### src/rtl/mul_rr_seq_16.sv
// Shared signed multiplier: two requesters are arbitrated round-robin onto one
// radix-2 Booth shift-add engine; each result carries the owning requester's tag.
module mul_rr_seq_16 #(
  parameter int WIDTH = 16,
  parameter int CNT_W = 5
) (
  input  logic               clk,
  input  logic               rst,
  input  logic               req0_valid,
  output logic               req0_ready,
  input  logic [WIDTH-1:0]   req0_a,
  input  logic [WIDTH-1:0]   req0_b,
  input  logic               req1_valid,
  output logic               req1_ready,
  input  logic [WIDTH-1:0]   req1_a,
  input  logic [WIDTH-1:0]   req1_b,
  output logic               res_valid,
  input  logic               res_ready,
  output logic               res_tag,
  output logic [2*WIDTH-1:0] res_product,
  output logic [WIDTH-1:0]   res_low,
  output logic               busy
);

  localparam logic [1:0] IDLE = 2'd0;
  localparam logic [1:0] CALC = 2'd1;
  localparam logic [1:0] DONE = 2'd2;

  logic [1:0]         r_state;
  logic               r_lastGrant;
  logic [CNT_W-1:0]   r_cnt;
  logic [WIDTH:0]     r_acc;
  logic [WIDTH-1:0]   r_q;
  logic               r_qm1;
  logic [WIDTH-1:0]   r_a;
  logic               r_tag;
  logic [2*WIDTH-1:0] r_product;
  logic               r_resValid;

  logic               w_grant;
  logic               w_accept;
  logic [WIDTH:0]     w_aExt;
  logic [WIDTH:0]     w_sum;
  logic [WIDTH:0]     w_accNext;
  logic [WIDTH-1:0]   w_qNext;
  logic               w_lastStep;

  // On a tie the requester that did not win last time gets the engine.
  assign w_grant    = (req0_valid && req1_valid) ? ~r_lastGrant : req1_valid;
  assign req0_ready = !rst && (r_state == IDLE) && !w_grant && req0_valid;
  assign req1_ready = !rst && (r_state == IDLE) &&  w_grant && req1_valid;
  assign w_accept   = req0_ready || req1_ready;

  // The accumulator is one bit wider so negating the most negative operand is exact.
  assign w_aExt = {r_a[WIDTH-1], r_a};

  always_comb begin
    w_sum = r_acc;
    case ({r_q[0], r_qm1})
      2'b10:   w_sum = r_acc - w_aExt;
      2'b01:   w_sum = r_acc + w_aExt;
      default: w_sum = r_acc;
    endcase
  end

  assign w_accNext  = {w_sum[WIDTH], w_sum[WIDTH:1]};
  assign w_qNext    = {w_sum[0], r_q[WIDTH-1:1]};
  assign w_lastStep = (r_cnt == CNT_W'(WIDTH - 1));

  always_ff @(posedge clk) begin
    if (rst) begin
      r_state     <= IDLE;
      r_lastGrant <= 1'b1;
      r_cnt       <= '0;
      r_acc       <= '0;
      r_q         <= '0;
      r_qm1       <= 1'b0;
      r_a         <= '0;
      r_tag       <= 1'b0;
      r_product   <= '0;
      r_resValid  <= 1'b0;
    end else begin
      case (r_state)
        IDLE: begin
          if (w_accept) begin
            r_a         <= w_grant ? req1_a : req0_a;
            r_q         <= w_grant ? req1_b : req0_b;
            r_qm1       <= 1'b0;
            r_tag       <= w_grant;
            r_lastGrant <= w_grant;
            r_cnt       <= '0;
            r_acc       <= '0;
            r_state     <= CALC;
          end
        end
        CALC: begin
          r_acc <= w_accNext;
          r_q   <= w_qNext;
          r_qm1 <= r_q[0];
          r_cnt <= r_cnt + CNT_W'(1);
          // The product fits in 2*WIDTH bits, so the accumulator's top bit is pure sign.
          if (w_lastStep) begin
            r_product  <= {w_accNext[WIDTH-1:0], w_qNext};
            r_resValid <= 1'b1;
            r_state    <= DONE;
          end
        end
        DONE: begin
          if (res_ready) begin
            r_resValid <= 1'b0;
            r_state    <= IDLE;
          end
        end
        default: r_state <= IDLE;
      endcase
    end
  end

  assign res_valid   = r_resValid;
  assign res_tag     = r_tag;
  assign res_product = r_product;
  assign res_low     = r_product[WIDTH-1:0];
  assign busy        = (r_state != IDLE);

endmodule
### config.mk
export PLATFORM = ihp-sg13g2
export DESIGN_NAME = mul_rr_seq_16
export DESIGN_NICKNAME = d
export VERILOG_FILES = /design/src/rtl/mul_rr_seq_16.sv
export SDC_FILE = /design/constraint.sdc
export NUM_CORES = 1
export LEC_CHECK = 0
export ABC_CLOCK_PERIOD_IN_PS = 2600
export BUFFER_PORTS_ARGS = -buffer_cell sg13g2_buf_2
export CORE_ASPECT_RATIO = 2
export CORE_MARGIN = 17
export CORE_UTILIZATION = 35
export CTS_BUF_LIST = sg13g2_buf_16
export DETAILED_ROUTE_END_ITERATION = 12
export PLACE_DENSITY = 0.5
export SLEW_MARGIN = 0
export SYNTH_ARGS = -nofsm -noshare
export SYNTH_HDL_FRONTEND = slang
export SYNTH_SLANG_ARGS = --single-unit
### constraint.sdc
create_clock -name clk -period 2.6 [get_ports clk]
set_input_delay 0.78 -clock clk [delete_from_list [all_inputs] [get_ports clk]]
set_output_delay 0.78 -clock clk [all_outputs]
set_load 0.01 [all_outputs]
==> metrics, run 1 <==
CTS Buffer Depth 2; CP cell instances or4_1 -> o21ai_1 -> buf_4 -> and3_1 -> nor4_2 -> nor4_2 -> nand4_1 -> a21o_2 -> or3_1 -> buf_2 -> and4_1 -> nor4_2 -> mux2_1 -> o21ai_1; Clock transition at path regs approximately 30 ps; Max transition margin about 84%; Die Wd 167.8 µm; via count 6,991; Slew Viols, Final 0; Synth Instances between 900 and 1,000; Final Cycle Share roughly 95%; Worst Clk Skew just under 8 ps; complex-gate fraction of the synthesized area around 16%; DIE HEIGHT slightly above 300 µm; n_diodes 0; commonest non-fill, non-tap cells in the layout nor2_1 (136), buf_2 (133), buf_1 (109); multiplexer area fraction after synthesis approximately 3.6%; Worst Tran Pin Value between 400 and 500 ps; Filler Cells Inserted between 2,000 and 2,500; Root Buffer buf_16; Post-Syn Area approximately 0.013 mm²; Taps Inserted 0; vias per cell ~6; Synth Flop Type dfrbpq_1; initial antenna violation count 0; run status finished, violations left; worst skew pair latency about 220 ps; Post-Layout Cell Count between 1,000 and 1,500; most common cell after layout, fill and taps aside nor2_1; CTS H-tree lvls 4; dpl cells between 1,000 and 1,500; Yosys top cell area share between 30% and 40%; 1st-pass router iterations 5; Num CTS Buffers 17; Total Routing Usage GR around 8.6%; Lkg Pwr 1319 nW; port buffer count approximately 120; VDD IR max 5.676 mV; Arr. time, crit path roughly 2600 ps; CP Capture Type flip-flop; Initial Utilization 35.50%; Final nets around 1,200; Fin Hold WS ~300 ps; yosys warns 1; Startpoint Class flip-flop; WP data required around 2700 ps; Synth cell types between 40 and 50; vias in the first global route 6,565; GPL Wtd Cong ~0.56; WL final 31,980 µm; HPWL after DPL between 20,000 and 30,000 µm; Setup TNS 0 ps; WL per Instance between 20 and 30 µm; clock sink count between 90 and 100; DRC 0; Slowest Stage Delay on Critical Path roughly 250 ps; failing checks fanout limit; Syn Area/Cell approximately 14 µm²; dominant cell type by area after synthesis dfrbpq_1; DRT iter0 DRCs around 440; max-fanout violation count 1; hold crit path type flip-flop to flip-flop; fmax roughly 0.40 GHz; Area Growth Syn to Fin 19.27%; DR WL Metal3 ~12,000 µm; synthesized-area fraction occupied by xor and xnor cells approximately 3.8%; sequential area share after synthesis a little over a third; largest family of logic cells by synthesized area simple AND/OR/NAND/NOR gates; Critical Path Fanout Max 5; first-pass GRT wire length 47,810 µm; Congestion Overflow GR 0; post-synthesis simple-gate area fraction 30.08%; CP Class flip-flop to flip-flop; # rows 70; cell area power density approximately 280 mW/mm²; area of the core approximately 0.035 mm²; die footprint 0.05061 mm²; Metal4 routed WL roughly 1600 µm; post-route ant nets 0; slowest CP cell or4_1; most frequent CP cell nor4_2; synth top area cells dfrbpq_1 (36%), nor2_1 (7.9%), a21oi_1 (6.3%); share of layout cells above drive strength 1 about 16%; WL Metal2 approximately 19,000 µm; Setup Viol. Count Final 0; largest net degree at the start of global routing 17; CTS tree done; Tmin final between 2000 and 2500 ps; Hold Violations, Final 0; IO Count 122; Max Cap Viol 0; Yosys reg bits slightly above 90
per-stage QoR:
step / worst slack (ps) / power (mW) / utilization [%] / cell area (µm²)
6_report: 121.1 / 4.177 / 42.34 / 14950
5_1_grt: -12.28 / 4.362 / 42.34 / 14950
4_1_cts: 96.39 / 4.185 / 41.67 / 14710
3_5_place_dp: -63.24 / 2.746 / 39.38 / 13900
3_3_place_gp: -27.99 / 2.744 / 39.38 / 13900
2_1_floorplan: 207.4 / 2.571 / - / 13190
critical path, delay by kind of cell, from the launching register on:
kind            cells  cell delay [ps]
buf+inv             2              250
simple gates        8             1300
mux                 1              210
compound gates      3              390
flops               1              190
routing by layer:
layer | up-vias | share of wire, % | global-route usage [%]
Metal1 | 3606 | - | -
Metal2 | 3187 | 59 | 25.39
Metal3 | 193 | 36 | 10.75
Metal4 | 5 | 5.0 | 0.09922
Metal5 | - | 0.091 | 0
synthesized netlist by cell type (8+ instances only):
cell,count
nor2_1,136
nand2_1,92
dfrbpq_1,91
a21oi_1,87
buf_1,80
o21ai_1,57
nor3_1,50
inv_1,29
a221oi_1,26
xnor2_1,26
nand3_1,25
and2_1,24
mux2_1,24
nor2b_1,22
buf_8,17
a22oi_1,13
nor4_1,13
and3_1,12
nand4_1,12
a21o_1,9
nand2b_1,9
buf_4,8
state kept, by name (all words and copies together) (netlist names):
name / flops
r_state: 2
res_tag: 1
r_cnt: 5
r_q: 16
r_acc: 16
res_product: 32
r_a: 16
res_valid: 1
r_lastGrant: 1
r_qm1: 1
area by class of cell:
class,instances,area [µm²],area share [%]
Multi-Input combinational cell,688,6786,45.39
Sequential cell,91,4463,29.86
Timing Repair Buffer,246,2065,13.81
Clock buffer,17,771.1,5.158
Tie cell,91,660.4,4.418
Inverter,31,176.0,1.177
Clock inverter,5,27.22,0.1821
repair_timing:
item | in CTS | in global routing
pin swaps | 0 | 17
gates resized for setup | 1 | 16
setup buffers | 0 | 20
endpoints found under the setup margin | 3 | 7
hold buffers | 0 | 0
final timing paths:
path / start / endpoint / slack [ps] / depth (start not counted)
max: r_a[0] / r_acc[14] / 120 / 14
min: res_product[16] / res_product[16] / 300 / 2
max reg2reg: r_a[0] / r_acc[14] / 120 / 14
min reg2reg: res_product[16] / res_product[16] / 300 / 2
power breakdown:
part | internal [mW] | switching (mW)
Sequential | 1.97 | 0.0483
Combinational | 0.308 | 0.431
Clock | 0.948 | 0.466
Total | 3.23 | 0.945
logic make-up after synthesis:
| kind of cell | Yosys count |
|---|---|
| buf+inv | 139 |
| other cells | 1 |
| compound gates | 198 |
| xor+xnor | 33 |
| simple gates | 432 |
| mux | 25 |
| flops | 91 |
Note: power is estimated with default switching activity, not from simulation.
==> inputs of run 2 (changes only) <==
ABC_AREA = 1   (was default)
PLACE_DENSITY = 0.52   (was 0.5)
==> run 2 against run 1 <==
  * The flow still finishes with violations (fanout limit)
  * Sequential cell count unchanged
  * Final area down 16%
  * Hold slack worse by 7.1 ps
  * Die area down 18%
  * Routed wire length down 33%
  * First-iteration DRC count down 51%
  * Critical endpoint is now r_acc[15]
  * Largest cell class unchanged
  * Highest routed layer is now Metal4
==> metrics, run 2 <==
run status finished, violations left (unchanged); failing checks fanout limit (unchanged); CP Capture Type flip-flop (unchanged); cell area power density 322.3 mW/mm² (was 279.4 mW/mm²); Syn Area/Cell 14.06 µm² (was 13.64 µm²); synth top area cells dfrbpq_1 (45%), a21oi_1 (12%), o21ai_1 (7.2%) (was dfrbpq_1 (36%), nor2_1 (7.9%), a21oi_1 (6.3%)); final core utilization 45.36% (was 42.34%); Lkg Pwr 1001 nW (was 1319 nW); Critical Path Fanout Max 5 (unchanged); die footprint 0.04146 mm² (was 0.05061 mm²); dominant cell type by area after synthesis dfrbpq_1 (unchanged); # rows 62 (was 70); Post-Layout Cell Count 954 (was 1,169); HPWL after DPL 17,910 µm (was 26,240 µm); first-pass GRT wire length 33,240 µm (was 47,810 µm); Max transition margin 87.61% (was 83.59%); Hold Violations, Final 0 (unchanged); initial antenna violation count 0 (unchanged); 1st-pass router iterations 4 (was 5); CTS Buffer Depth 2 (unchanged); placed instance area 0.01160 mm² (was 0.01390 mm²); fmax 0.4127 GHz (was 0.4034 GHz); most common cell after layout, fill and taps aside a21oi_1 (was nor2_1); Clock transition at path regs 30 ps (about the same); worst skew pair latency 220 ps (about the same); hold path start r_cnt[1] (was res_product[16]); Synth Instances 702 (was 919); most frequent CP cell nand2_2 (was nor4_2); Root Buffer buf_16 (unchanged); vias per cell 5.165 (was 5.980); CTS H-tree lvls 4 (unchanged); top post-synthesis cells by count a21oi_1 (131), dfrbpq_1 (91), o21ai_1 (78), nand2_1 (72), inv_1 (68) (was nor2_1 (136), nand2_1 (92), dfrbpq_1 (91), a21oi_1 (87), buf_1 (80)); sequential area share after synthesis 45.18% (was 35.57%); Tmin final 2423 ps (was 2479 ps); DIE HEIGHT 271.4 µm (was 301.6 µm); vias in the first global route 4,969 (was 6,565); Arr. time, crit path 2510 ps (was 2570 ps); via count 4,927 (was 6,991); Slew Viols, Final 0 (unchanged); Worst Tran Pin Value 310.6 ps (was 411.5 ps); Max Cap Viol 0 (unchanged); slowest CP cell dfrbpq_2 (was or4_1); GPL Wtd Cong 0.5302 (was 0.5569); Initial Utilization 35.65% (was 35.50%); area of the core 0.02767 mm² (was 0.03531 mm²); WL per Instance 22.45 µm (was 27.35 µm); Final nets 1,020 (was 1,235); final worst slack 176.7 ps (was 121.1 ps); Taps Inserted 0 (unchanged); IO Count 122 (unchanged); hold crit path type flip-flop to flip-flop (unchanged); largest net degree at the start of global routing 17 (unchanged); worst hold path endpoint r_cnt[1] (was res_product[16]); WP data required 2690 ps (about the same); RSZ-0062 raised after global routing true; CP Class flip-flop to flip-flop (unchanged); Yosys top cell area share 45.18% (was 35.57%); Total Routing Usage GR 7.170% (was 8.598%); clock sink count 91 (unchanged); max-fanout violation count 1 (unchanged); Congestion Overflow GR 0 (unchanged); Slowest Stage Delay on Critical Path 200 ps (was 250 ps); reg-to-reg startpoint r_a[0] (unchanged); commonest non-fill, non-tap cells in the layout a21oi_1 (131), buf_2 (121), tiehi (91) (was nor2_1 (136), buf_2 (133), buf_1 (109)); Worst Clk Skew 3.225 ps (was 7.876 ps); most common cell in the netlist a21oi_1 (was nor2_1); hold depth 2 (unchanged); Startpoint Class flip-flop (unchanged); Setup WS pre-CTS 132.2 ps (was -63.24 ps); n_diodes 0 (unchanged); WL final 21,420 µm (was 31,980 µm); share of layout cells above drive strength 1 18.66% (was 16.08%); post-route ant nets 0 (unchanged); yosys warns 1 (unchanged); Largest register FFs 32 (unchanged); Finished Cell Area 0.01255 mm² (was 0.01495 mm²); VDD IR max 4.455 mV (was 5.676 mV); DRT iter0 DRCs 216 (was 439); CTS tree done (unchanged); Area Growth Syn to Fin 27.22% (was 19.27%); Pwr Total 4.046 mW (was 4.177 mW); Post-Syn Area 0.009867 mm² (was 0.01253 mm²); setup slack, reg-to-reg 180 ps (was 120 ps); Num CTS Buffers 17 (unchanged); RR Endpoint r_acc[15] (was r_acc[14]); DRC 0 (unchanged); dpl cells 914 (was 1,127); Synth cell types 34 (was 44); Reg2Reg Depth 25 (was 14); port buffer count 121 (unchanged); Synth Flop Type dfrbpq_1 (unchanged); Setup Viol. Count Final 0 (unchanged); Final Cycle Share 93.20% (was 95.34%); Yosys reg bits 91 (unchanged); Die Wd 152.7 µm (was 167.8 µm)
-- run 2: changes by cell type in the layout (fill, tap and decap cells not counted), moves of 21 or more --
cell	before	now
buf_1	109	76
inv_1	34	73
nand2_2	0	24
o21ai_1	57	78
nor3_1	49	5
and2_1	24	1
nor2_1	136	30
a21oi_1	85	131
nand2_1	92	70
a221oi_1	26	1
-- run 2: kinds of logic after synthesis --
kind of cell,share of synthesized area (%)
xor+xnor,3.825
compound gates,20.43
buf+inv,8.422
other cells,0.07356
mux,2.574
simple gates,19.49
flops,45.18
-- run 2: routing by layer --
metal,track usage [%],up-vias,wire length (µm)
Metal1,-,2784,-
Metal2,21.77,2074,13640
Metal3,8.623,69,7275
Metal4,0,0,507
Metal5,0,-,0
-- run 2: repair_timing --
action | CTS | global route
setup buffers | 0 | 18
resized for setup | 0 | 7
endpoints found under the setup margin | 0 | 6
hold buffers | 0 | 0
-- run 2: cell type report --
cell class / count / area, µm²
clock buffers: 17 / 771.1
clock inverters: 5 / 27.22
fillers: 1755 / 15120
inverters: 71 / 395.5
multi-input cells: 482 / 4585
flip-flops and latches: 91 / 4463
tie cells: 91 / 660.4
repair buffers: 197 / 1649
-- run 2: power by group --
group          switching, mW  internal [mW]  total, mW
clock network          0.435          0.948       1.38
registers             0.0406           1.99       2.03
logic                  0.368          0.261      0.630
-- run 2: worst max-delay path by stage --
stage	cells past startpoint	to	slack [ps]	startpoint
final	25	r_acc[15]	180	r_a[0]
after floorplan	25	r_acc[14]	500	r_q[0]
after global placement	26	r_acc[15]	180	r_a[0]
after detailed placement	26	r_acc[15]	130	r_a[0]
after global routing	26	r_acc[15]	-100	r_a[0]
after CTS	26	r_acc[15]	90	r_a[0]
-- run 2: critical path: cells and delay by family (launching register included) --
kind	cells	cell delay, ps
AOI/OAI and AO/OA	4	400
xor gates and xnor gates	1	160
buffers and inverters	3	110
DFF	1	200
and+or+nand+nor	17	1420
-- run 2: per-stage QoR --
stage	hold slack (ps)	setup TNS [ps]
after floorplan	269.9	0
after global placement	283.3	0
after detailed placement	286.3	0
after CTS	294.4	0
after global routing	304.6	-174.7
final	292.2	0
